==> config.mk <==
export PLATFORM = asap7
export DESIGN_NAME = round_sequencer
export DESIGN_NICKNAME = d
export VERILOG_FILES = /design/src/rtl/round_sequencer.sv
export SDC_FILE = /design/constraint.sdc
export NUM_CORES = 1
export LEC_CHECK = 0
export ABC_AREA = 1
export BUFFER_PORTS_ARGS = -buffer_cell BUFx3_ASAP7_75t_R
export CAP_MARGIN = 20
export CORE_UTILIZATION = 55
export CORNER = WC
export DETAILED_ROUTE_END_ITERATION = 10
export GPL_TIMING_DRIVEN = 0
export HOLD_SLACK_MARGIN = 8.0
export PLACE_DENSITY = 0.77
export SKIP_LAST_GASP = 1
export SYNTH_ARGS = -nofsm -noshare
export SYNTH_HDL_FRONTEND = slang
export SYNTH_SLANG_ARGS = --single-unit
==> constraint.sdc <==
# times in ps, capacitances in fF
create_clock -name clk -period 660 [get_ports clk]
set_input_delay 33 -clock clk [delete_from_list [all_inputs] [get_ports clk]]
set_output_delay 33 -clock clk [all_outputs]
set_load 3 [all_outputs]
==> src/rtl/round_sequencer.sv <==
// Match-level controller for Pong: keeps both scores, times the serve after each
// point, picks the serve direction and declares the winner.
module round_sequencer #(
    parameter int WIN_SCORE   = 7,
    parameter int SERVE_DELAY = 120
) (
    input  logic       clk,
    input  logic       reset,
    input  logic       tick,
    input  logic       run,
    input  logic       new_match,
    input  logic       goal_left,
    input  logic       goal_right,
    output logic [3:0] score_one,
    output logic [3:0] score_two,
    output logic       ball_hold,
    output logic       serve_dir,
    output logic       serve_pulse,
    output logic       match_over,
    output logic       winner
);

    typedef enum logic [1:0] {
        IDLE       = 2'd0,
        SERVE_WAIT = 2'd1,
        PLAY       = 2'd2,
        GAME_OVER  = 2'd3
    } state_t;

    localparam logic [3:0] WIN   = 4'(WIN_SCORE);
    // A zero delay would never expire through a decrement, so treat it as one tick.
    localparam logic [7:0] DELAY = (SERVE_DELAY < 1) ? 8'd1 : 8'(SERVE_DELAY);

    state_t     state_reg, state_next;
    logic [7:0] timer_reg, timer_next;
    logic [3:0] score_one_reg, score_one_next;
    logic [3:0] score_two_reg, score_two_next;
    logic       serve_dir_reg, serve_dir_next;
    logic       serve_pulse_reg, serve_pulse_next;
    logic       match_over_reg, match_over_next;
    logic       winner_reg, winner_next;
    logic       goal_left_reg, goal_right_reg;

    logic       edge_left, edge_right;
    logic [3:0] score_one_inc, score_two_inc;

    assign edge_left     = goal_left & ~goal_left_reg;
    assign edge_right    = goal_right & ~goal_right_reg;
    assign score_one_inc = score_one_reg + 4'd1;
    assign score_two_inc = score_two_reg + 4'd1;

    always_ff @(posedge clk or negedge reset) begin
        if (!reset) begin
            state_reg       <= IDLE;
            timer_reg       <= 8'd0;
            score_one_reg   <= 4'd0;
            score_two_reg   <= 4'd0;
            serve_dir_reg   <= 1'b0;
            serve_pulse_reg <= 1'b0;
            match_over_reg  <= 1'b0;
            winner_reg      <= 1'b0;
            goal_left_reg   <= 1'b0;
            goal_right_reg  <= 1'b0;
        end else begin
            state_reg       <= state_next;
            timer_reg       <= timer_next;
            score_one_reg   <= score_one_next;
            score_two_reg   <= score_two_next;
            serve_dir_reg   <= serve_dir_next;
            serve_pulse_reg <= serve_pulse_next;
            match_over_reg  <= match_over_next;
            winner_reg      <= winner_next;
            goal_left_reg   <= goal_left;
            goal_right_reg  <= goal_right;
        end
    end

    always_comb begin
        state_next       = state_reg;
        timer_next       = timer_reg;
        score_one_next   = score_one_reg;
        score_two_next   = score_two_reg;
        serve_dir_next   = serve_dir_reg;
        serve_pulse_next = 1'b0;
        match_over_next  = match_over_reg;
        winner_next      = winner_reg;

        if (new_match) begin
            state_next      = SERVE_WAIT;
            timer_next      = DELAY;
            score_one_next  = 4'd0;
            score_two_next  = 4'd0;
            serve_dir_next  = 1'b0;
            match_over_next = 1'b0;
            winner_next     = 1'b0;
        end else begin
            case (state_reg)
                SERVE_WAIT: begin
                    if (tick && run) begin
                        // Launch pulse is registered on the expiring tick so it
                        // lines up with the first PLAY cycle.
                        if (timer_reg <= 8'd1) begin
                            timer_next       = 8'd0;
                            state_next       = PLAY;
                            serve_pulse_next = 1'b1;
                        end else begin
                            timer_next = timer_reg - 8'd1;
                        end
                    end
                end
                PLAY: begin
                    if (run && (edge_left || edge_right)) begin
                        state_next = SERVE_WAIT;
                        timer_next = DELAY;
                        if (edge_left && !edge_right) begin
                            score_two_next = score_two_inc;
                            serve_dir_next = 1'b0;
                            if (score_two_inc == WIN) begin
                                state_next      = GAME_OVER;
                                match_over_next = 1'b1;
                                winner_next     = 1'b1;
                            end
                        end else if (edge_right && !edge_left) begin
                            score_one_next = score_one_inc;
                            serve_dir_next = 1'b1;
                            if (score_one_inc == WIN) begin
                                state_next      = GAME_OVER;
                                match_over_next = 1'b1;
                                winner_next     = 1'b0;
                            end
                        end
                    end
                end
                default: ;
            endcase
        end
    end

    always_comb begin
        ball_hold   = (state_reg != PLAY);
        score_one   = score_one_reg;
        score_two   = score_two_reg;
        serve_dir   = serve_dir_reg;
        serve_pulse = serve_pulse_reg;
        match_over  = match_over_reg;
        winner      = winner_reg;
    end

endmodule

==> asap7_excerpts/config.mk <==
# Some lines of asap7/config.mk
# The design's config.mk overrides what is set with ?=.
export DONT_USE_CELLS          = *x1p*_ASAP7* *xp*_ASAP7*
export DONT_USE_CELLS          += SDF* ICG*
export IO_PLACER_H             ?= M4
export IO_PLACER_V             ?= M5
export PLACE_DENSITY ?= 0.60
export MIN_ROUTING_LAYER       ?= M2
export MIN_CLK_ROUTING_LAYER   ?= M4
export MAX_ROUTING_LAYER       ?= M7
==> asap7_excerpts/tech.lef <==
# Some lines of asap7/lef/asap7_tech_1x_201209.lef
LAYER M2
  TYPE ROUTING ;
  DIRECTION HORIZONTAL ;
  WIDTH 0.018 ;
  PITCH 0.045 0.036 ;
END M2
LAYER M3
  TYPE ROUTING ;
  DIRECTION VERTICAL ;
  PITCH 0.036 ;
  WIDTH 0.018 ;
END M3
LAYER M4
  TYPE ROUTING ;
  DIRECTION HORIZONTAL ;
  PITCH 0.048 ;
  WIDTH 0.024 ;
END M4
LAYER M5
  TYPE ROUTING ;
  DIRECTION VERTICAL ;
  PITCH 0.048 ;
  WIDTH 0.024 ;
END M5
LAYER M6
  TYPE ROUTING ;
  DIRECTION HORIZONTAL ;
  PITCH 0.064 ;
  WIDTH 0.032 ;
END M6
LAYER M7
  TYPE ROUTING ;
  DIRECTION VERTICAL ;
  PITCH 0.064 ;
  WIDTH 0.032 ;
  TYPE ROUTING ;
  DIRECTION VERTICAL ;
END M7
# Some lines of asap7/lef/asap7sc7p5t_28_R_1x_220121a.lef
SITE asap7sc7p5t
  CLASS CORE ;
  SIZE 0.054 BY 0.270 ;
END asap7sc7p5t
==> asap7_excerpts/setRC.tcl <==
# Some lines of asap7/setRC.tcl
# kohm/um and fF/um, for estimates until the routed wires are extracted.
set_layer_rc -layer M2 -resistance 4.62311E-02 -capacitance 1.84542E-01
set_layer_rc -layer M3 -resistance 3.63251E-02 -capacitance 1.53955E-01
set_layer_rc -layer M4 -resistance 2.03083E-02 -capacitance 1.89434E-01
set_layer_rc -layer M5 -resistance 1.93005E-02 -capacitance 1.71593E-01
set_layer_rc -layer M6 -resistance 1.18619E-02 -capacitance 1.76146E-01
set_layer_rc -layer M7 -resistance 1.25311E-02 -capacitance 1.47030E-01
set_wire_rc -signal -resistance 3.23151E-02 -capacitance 1.73323E-01
set_wire_rc -clock -resistance 5.13971E-02 -capacitance 1.44549E-01
==> asap7_excerpts/cells.lib <==
/* Excerpt of the cell library that the flow read, with its values unchanged. Cells: for some kinds
   of gate, the type with the most total area after synthesis. Some cells of the worst setup path
   after synthesis are included. Some of that path's arcs have their delay table, in full. Of an
   arc's conditions, only those that set its delay on the path are kept. The other tables are
   samples, cut to their first index points. Units and nominal conditions, the same in each file,
   are given once. Everything else is left out. */
/* asap7/lib/NLDM/asap7sc7p5t_OA_RVT_SS_nldm_211120.lib.gz */
library (asap7sc7p5t_OA_RVT_SS_nldm_211120) {
  delay_model : table_lookup;
  capacitive_load_unit (1,ff);
  leakage_power_unit : "1pW";
  time_unit : "1ps";
  voltage_unit : "1V";
  nom_temperature : 100;
  nom_voltage : 0.63;
  operating_conditions (PVT_0P63V_100C) {
    process : 1;
    temperature : 100;
    voltage : 0.63;
  }
  lu_table_template (delay_template_7x7_x1) {
    variable_1 : input_net_transition;
    variable_2 : total_output_net_capacitance;
  }
  cell (OAI21x1_ASAP7_75t_R) {
    area : 0.11664;
    leakage_power () {
      value : 1909.21;
    }
    pin (Y) {
      direction : output;
      function : "(!A1 * !A2) + (!B)";
      timing () {
        related_pin : "B";
        timing_sense : negative_unate;
        timing_type : combinational;
        when : "(!A1 * A2)";
        cell_fall (delay_template_7x7_x1) {
          index_1 ("5, 10, 20, 40, 80, 160, 320");
          index_2 ("0.72, 1.44, 2.88, 5.76, 11.52, 23.04, 46.08");
          values ( \
            "11.4153, 14.6976, 21.1678, 33.7366, 58.9104, 109.034, 209.31", \
            "12.956, 16.2643, 22.6897, 35.372, 60.4675, 110.628, 210.918", \
            "16.2831, 19.6217, 26.0018, 38.6751, 63.8983, 114.026, 214.193", \
            "21.2404, 25.5968, 32.918, 45.6785, 70.674, 120.624, 220.797", \
            "27.8851, 33.9448, 43.7124, 59.3138, 84.8061, 134.846, 234.697", \
            "37.1255, 45.199, 58.4517, 79.5789, 112.051, 162.29, 262.003", \
            "50.0386, 60.8046, 78.3693, 106.97, 150.131, 216.462, 319.775" \
          );
        }
      }
    }
    pin (A1) {
      direction : input;
      capacitance : 1.02824;
    }
    pin (A2) {
      direction : input;
      capacitance : 0.874367;
    }
    pin (B) {
      direction : input;
      capacitance : 1.16756;
    }
  }
}
/* asap7/lib/NLDM/asap7sc7p5t_SEQ_RVT_SS_nldm_220123.lib */
library (asap7sc7p5t_SEQ_RVT_SS_nldm_220123) {
  power_lut_template (passive_power_template_7x1) {
    variable_1 : input_transition_time;
  }
  cell (DFFASRHQNx1_ASAP7_75t_R) {
    area : 0.37908;
    leakage_power () {
      value : 4004.39;
    }
    pin (QN) {
      direction : output;
      function : "IQN";
    }
    pin (CLK) {
      direction : input;
      capacitance : 0.433982;
      internal_power () {
        when : "(!D * !RESETN * !SETN * !QN)";
        rise_power (passive_power_template_7x1) {
          index_1 ("5, 10, 20");
          values ( \
            "0.212268, 0.210696, 0.208206" \
          );
        }
      }
    }
    pin (D) {
      direction : input;
      capacitance : 0.527811;
    }
    pin (RESETN) {
      direction : input;
      capacitance : 0.704025;
    }
    pin (SETN) {
      direction : input;
      capacitance : 1.02641;
    }
    ff (IQN,IQNN) {
      clear : "!SETN";
      clocked_on : "CLK";
      next_state : "!D";
      preset : "!RESETN";
    }
  }
}
/* asap7/lib/NLDM/asap7sc7p5t_SIMPLE_RVT_SS_nldm_211120.lib.gz */
library (asap7sc7p5t_SIMPLE_RVT_SS_nldm_211120) {
  lu_table_template (delay_template_7x7_x1) {
    variable_1 : input_net_transition;
    variable_2 : total_output_net_capacitance;
  }
  cell (NAND2x1_ASAP7_75t_R) {
    area : 0.08748;
    leakage_power () {
      value : 1019.9;
    }
    pin (Y) {
      direction : output;
      function : "(!A) + (!B)";
    }
    pin (A) {
      direction : input;
      capacitance : 0.924899;
    }
    pin (B) {
      direction : input;
      capacitance : 0.924444;
    }
  }
  cell (NAND2x2_ASAP7_75t_R) {
    area : 0.1458;
    pin (Y) {
      direction : output;
      function : "(!A) + (!B)";
      timing () {
        related_pin : "B";
        timing_sense : negative_unate;
        timing_type : combinational;
        cell_rise (delay_template_7x7_x1) {
          index_1 ("5, 10, 20, 40, 80, 160, 320");
          index_2 ("1.44, 2.88, 5.76, 11.52, 23.04, 46.08, 92.16");
          values ( \
            "12.5531, 17.464, 26.9056, 45.491, 82.4488, 156.264, 303.832", \
            "14.2328, 19.1879, 28.5666, 47.2106, 84.1938, 158.037, 305.62", \
            "17.7064, 22.496, 32.0957, 50.7864, 87.796, 161.614, 309.143", \
            "23.2688, 29.5775, 39.4848, 58.0699, 95.0399, 168.9, 316.62", \
            "31.0298, 39.5017, 52.8463, 73.075, 109.878, 183.916, 331.318", \
            "41.5587, 53.3511, 71.7059, 99.4374, 140.659, 214.052, 361.348", \
            "56.8336, 72.1431, 97.1598, 135.037, 192.07, 276.073, 422.826" \
          );
        }
      }
    }
    pin (A) {
      direction : input;
      capacitance : 1.79122;
    }
    pin (B) {
      direction : input;
      capacitance : 1.91095;
    }
  }
}
---- Word-level counts from Yosys, hierarchy flattened ----
Index checks and enable logic that the tools add are counted.
Widths: inputs -> output; s select.
storage, ports and cells
  flip-flop bits (word level) ............. 24
operators by class
  add/subtract/negate cells ............... 3
  $lt $le $gt $ge ......................... 1
  eq/ne operators ......................... 10
  multiplexer cells ....................... 45
  bitwise gates (word level) .............. 4
  reductions and logical operators ........ 20
operator list
  kind                 count
  $mux 4               9
  $mux 8               4
  $mux 1               22
  $mux 2               8
  $pmux 8 s2           1
  $ne 3x3->1 const B   3
  $reduce_and 3->1     3
  $reduce_bool 3->1    3
  $add 4x1->4 const B  2
  $eq 4x3->1 const B   2
  $le 8x1->1 const B   1
  $reduce_and 4->1     2
  $reduce_bool 2->1    4
  $sub 8x1->8 const B  1
  $reduce_and 5->1     1
  $logic_and 1x1->1    4
  $ne 2x2->1 const B   2
  $pmux 2 s2           1
  $ne 3x2->1 const B   1
  $and 1x1->1          2
  $eq 2x1->1 const B   1
  $eq 2x2->1 const B   1
  $logic_not 1->1      2
  $not 1->1            2
  $logic_or 1x1->1     1

---- Depth between registers and ports, before layout ----
  depth in word-level cells ............... 9
  depth in mapped cells ................... 9
  gate-level depth less buffers ........... 8

---- Worst setup path before layout ----
Ideal clock, no wire load.
  kind .................................... flip-flop to flip-flop
  start ................................... reg state_reg[1]
  end ..................................... reg timer_reg[2]
  setup time .............................. 36.7 ps
  data arrival time ....................... 338.2 ps
  path slack .............................. 285.1 ps
  stages on the path, launching flop included .. 9
  path buffers ............................ 1
  period minus slack after synthesis ...... 374.9 ps
  path through ............................ DFFASRHQNx1 > INVx4 > NOR2x2 > NAND2x2 > NOR2x2 > INVx2 > OAI21x1 > BUFx12f > OAI21x1
on the way
  cells in the longest elaborated chain, start to end .. 3
RTL lines
  element                                                      RTL line  RTL
  start: declaration                                           34        state_t state_reg, state_next;
  start signal: assignment                                     65        state_reg <= state_next;
  $eq 2x2->1 / $eq 2x1->1 (equally long branches)              97        case (state_reg)
  $ne 3x3->1 (no line), or another cell as far along           --
  $reduce_and 3->1 (no line) / $mux 8 (equally long branches)  --
  end signal: assignment                                       66        timer_reg <= timer_next;
  end: declaration                                             35        logic [7:0] timer_reg, timer_next;
Several ways; a longest one is shown, not always the timed one.
A chain may end at the register's enable or synchronous reset.

---- Worst setup path in the final report ----
  start ................................... reg state_reg[1]
  end ..................................... reg timer_reg[0]
Same word-level chain as after synthesis.

---- Use of the excerpt's cells after synthesis ----
instances and area
  library cell      count  area (um2)
  DFFASRHQNx1       24     9.098
  OAI21x1           27     3.149
  NAND2x1           34     2.974
  NAND2x2           8      1.166
  other types (20)  113    10.191
  total             206    26.579

---- Slew, load and delay along the worst setup path after synthesis ----
Ideal clock, no wire load.
start of the path
  kind .................................... flip-flop to flip-flop
  clock arrival at the launching flip-flop .. 0.0 ps
arcs
  library cell  arc        edge in and out  input transition (ps)  fanout  load capacitance (fF)  arc delay (ps)
  DFFASRHQNx1   CLK -> QN  rise -> fall     0.0                    3       4.26                   111.9
  INVx4         A -> Y     fall -> rise     73.0                   3       4.30                   28.8
  NOR2x2        B -> Y     rise -> fall     34.9                   4       4.45                   28.6
  NAND2x2       B -> Y     fall -> rise     42.7                   3       3.57                   32.7
  NOR2x2        B -> Y     rise -> fall     38.2                   2       2.17                   22.9
  INVx2         A -> Y     fall -> rise     23.7                   1       1.17                   14.3
  OAI21x1       B -> Y     rise -> fall     15.3                   4       4.95                   33.6
  BUFx12f       A -> Y     fall -> fall     61.8                   10      14.64                  46.6
  OAI21x1       A1 -> Y    fall -> rise     22.4                   1       0.53                   18.9
at the end point
  data arrival time ....................... 338.2 ps
  data required time ...................... 623.3 ps
  path slack .............................. 285.1 ps

==> reports/results.ini <==
[run_status]
status = finished clean

[routing]
drc = 0
ant_nets = 0
vias = 1708
drt-wirelength-per-cell_um = 1.28
drt_iter0_markers = 27
via_per_inst = 5.51
routed_wl_um = 397
firstDrtPassIters = 3

[sta]
rsz0062_at_grt = false
max_freq_mhz = 2490
fin_crit_sh_pct = 61.0
relSlewSlack_pct = 49.5
tightest_slew_ps = 162
setup-tns-final_ps = 0
hold_viol_final = 0
finalCriticalPeriod_ps = 402
setup_viol = 0
maxSlewViolCount = 0
skew_ps = 7.25

[die]
core_um2 = 46.7
dieWidth_um = 8.95
start_util_pct = 57.0
rows = 25
die_area_um2 = 80.1
die-height_um = 8.95
boundaryPins = 20

[grt]
gr-total-overflow = 0
grt_pass1_wl_um = 676
grt_max_degree = 25
grt_pass1_vias = 1587
grt_usage_pct = 6.64

[clocking]
cts_root_buf = BUFx2
cts_tree = built
clk-insertion-delay-late_ps = 72
htree_levels = 1
path_clk_slew_ps = 61
clockBufferDepth = 2
clkSinkCount = 24
cts_inserted_buffers = 3

[place]
dp_hpwl_um = 321
postPlaceCellArea_um2 = 30.6
place.gp.congestion = 0.515
port_buffers = 18

[yosys]
seq_area_frac_synth_pct = 34.2
ys_types = 24
synth_most_common_cell = NAND2x1
avgSynthCellArea_um2 = 0.129
ys_ff_latch = 24
ys_top_cells_by_area = DFFASRHQNx1 (34%), OAI21x1 (12%), NAND2x1 (11%)
synth_common_cells = NAND2x1 (34), INVx1 (33), NOR2x1 (28), OAI21x1 (27), DFFASRHQNx1 (24)
synth-async-reset-ratio_pct = 100
synth.top_cell.area_share_pct = 34.2
ys_warn_count = 1
ys.flop_type = DFFASRHQNx1
synthCells = 206
syn_area_um2 = 26.6
yosys.area.top_type = DFFASRHQNx1

[worst_setup_path]
crit_path_max_fanout = 10
cp-end-kind = flip-flop
r2r-start = state_reg[1]$_DFFE_PN0P_
rr_worst_depth = 7
cp-start-kind = flip-flop
crit_type = flip-flop to flip-flop
cp-startpoint = state_reg[1]$_DFFE_PN0P_
crit_arrival_ps = 454
cp.required_ps = 711

[layout]
nFillCells = 289
largest_register_ff_count = 8
fin_nets = 269
final_cell_area_um2 = 31.6
diodes = 0
layout-drive-gt1-share_pct = 23.1
syn2layout_area_growth_pct = 18.8

[power_and_ir_drop]
cellLeakagePower_nw = 305
pwr-share-comb_pct = 58.1
power.density_nw_per_um2 = 4530
vdd_ir_drop_max_v = 0.00110
switching_share_pct = 48.9
internal-power_mw = 0.0727
clkPwrFrac_pct = 9.4
power.net_switching_mw = 0.0698
seqPwrFrac_pct = 32.5

[job]
drv_cap = 0

[hold_path]
hp-start = run
worstHoldPathType = input pin to flip-flop
hold_depth = 3

power groups by stage:
| stage | registers, mW | logic [mW] | clock network, mW |
|---|---|---|---|
| after floorplan | 0.0464 | 0.0733 | 0 |
| after CTS | 0.0464 | 0.0835 | 0.0138 |
| final | 0.0464 | 0.0830 | 0.0134 |
| after global placement | 0.0471 | 0.0818 | 0 |
| after global routing | 0.0470 | 0.0874 | 0.0147 |
| after detailed placement | 0.0473 | 0.0826 | 0 |
cell families after synthesis:
kind of cell,after synthesis,share of synthesized area [%]
other,1,0.165
XOR/XNOR,4,2.41
buffers and inverters,42,9.76
AO/OA/AOI/OAI,47,20.1
AND/OR/NAND/NOR,88,33.4
flip-flops,24,34.2
metrics by stage:
step	setup slack (ps)	hold WS, ps	std cells	util, %	power, mW
global route	246	11.8	310	67.7	0.149
CTS	257	11.2	309	67.5	0.144
finish	258	16.1	310	67.7	0.143
detailed placement	260	43.1	297	65.6	0.130
floorplan	285	4.75	229	-	0.120
global placement	260	43.0	297	65.6	0.129
per-layer routing:
metal | up-vias | global-route usage, % | routed length (µm)
M7 | - | 0 | 0
M6 | 0 | 0 | 0
M5 | 0 | 2.20 | 9
M4 | 12 | 1.84 | 22
M3 | 52 | 12.5 | 191
M2 | 925 | 16.0 | 174
M1 | 719 | - | -
final timing paths:
kind                                                  to  slack (ps)
worst max-delay path            timer_reg[0]$_DFFE_PN0P_         258
worst max register to register  timer_reg[0]$_DFFE_PN0P_         258
worst min-delay path               serve_pulse$_DFF_PN0_          16
max in group asynchronous         match_over$_DFFE_PN0P_         598
min in group asynchronous       timer_reg[6]$_DFFE_PN0P_          18
worst min register to register        winner$_DFFE_PN0P_          96
worst max-delay path, stage by stage (launching register included):
cell and delay, ps:
DFFASRHQNx1 127, INVx4 29, NAND3x1 37, OAI21x1 46, OAI21x1 60, BUFx12f 51
NAND2x2 15, OAI21x1 12
area by class of cell:
cell class / instances / area (µm²) / area share (%)
inverter: 38 / 1.85 / 5.87
timing repair buffer: 28 / 2.30 / 7.30
tap: 50 / 1.46 / 4.62
clock buffer: 3 / 0.219 / 0.693
multi-input combinational: 139 / 14.8 / 47.0
sequential: 24 / 9.10 / 28.8
tie: 24 / 1.05 / 3.33
buffer: 4 / 0.744 / 2.36
cell usage in the layout (no fill, tap or decap), types with 3 or more instances in the layout:
cell / netlist / layout
BUFx3: 0 / 18
OAI21x1: 27 / 27
TIEHIx1: 1 / 24
AND3x1: 3 / 3
AND2x2: 4 / 4
DFFASRHQNx1: 24 / 24
NAND3x1: 6 / 6
INVx2: 3 / 3
BUFx2: 1 / 14
INVx1: 33 / 33
AO21x1: 5 / 5
XOR2x2: 4 / 4
NOR2x1: 28 / 28
NAND2x2: 8 / 8
AOI21x1: 12 / 12
NAND2x1: 34 / 34
repair_timing:
action                    CTS  global route
setup buffers               0             0
hold endpoints to repair   29             1
hold buffers                9             1
resized for setup           0             0
Power figures use the tool's default switching activity.
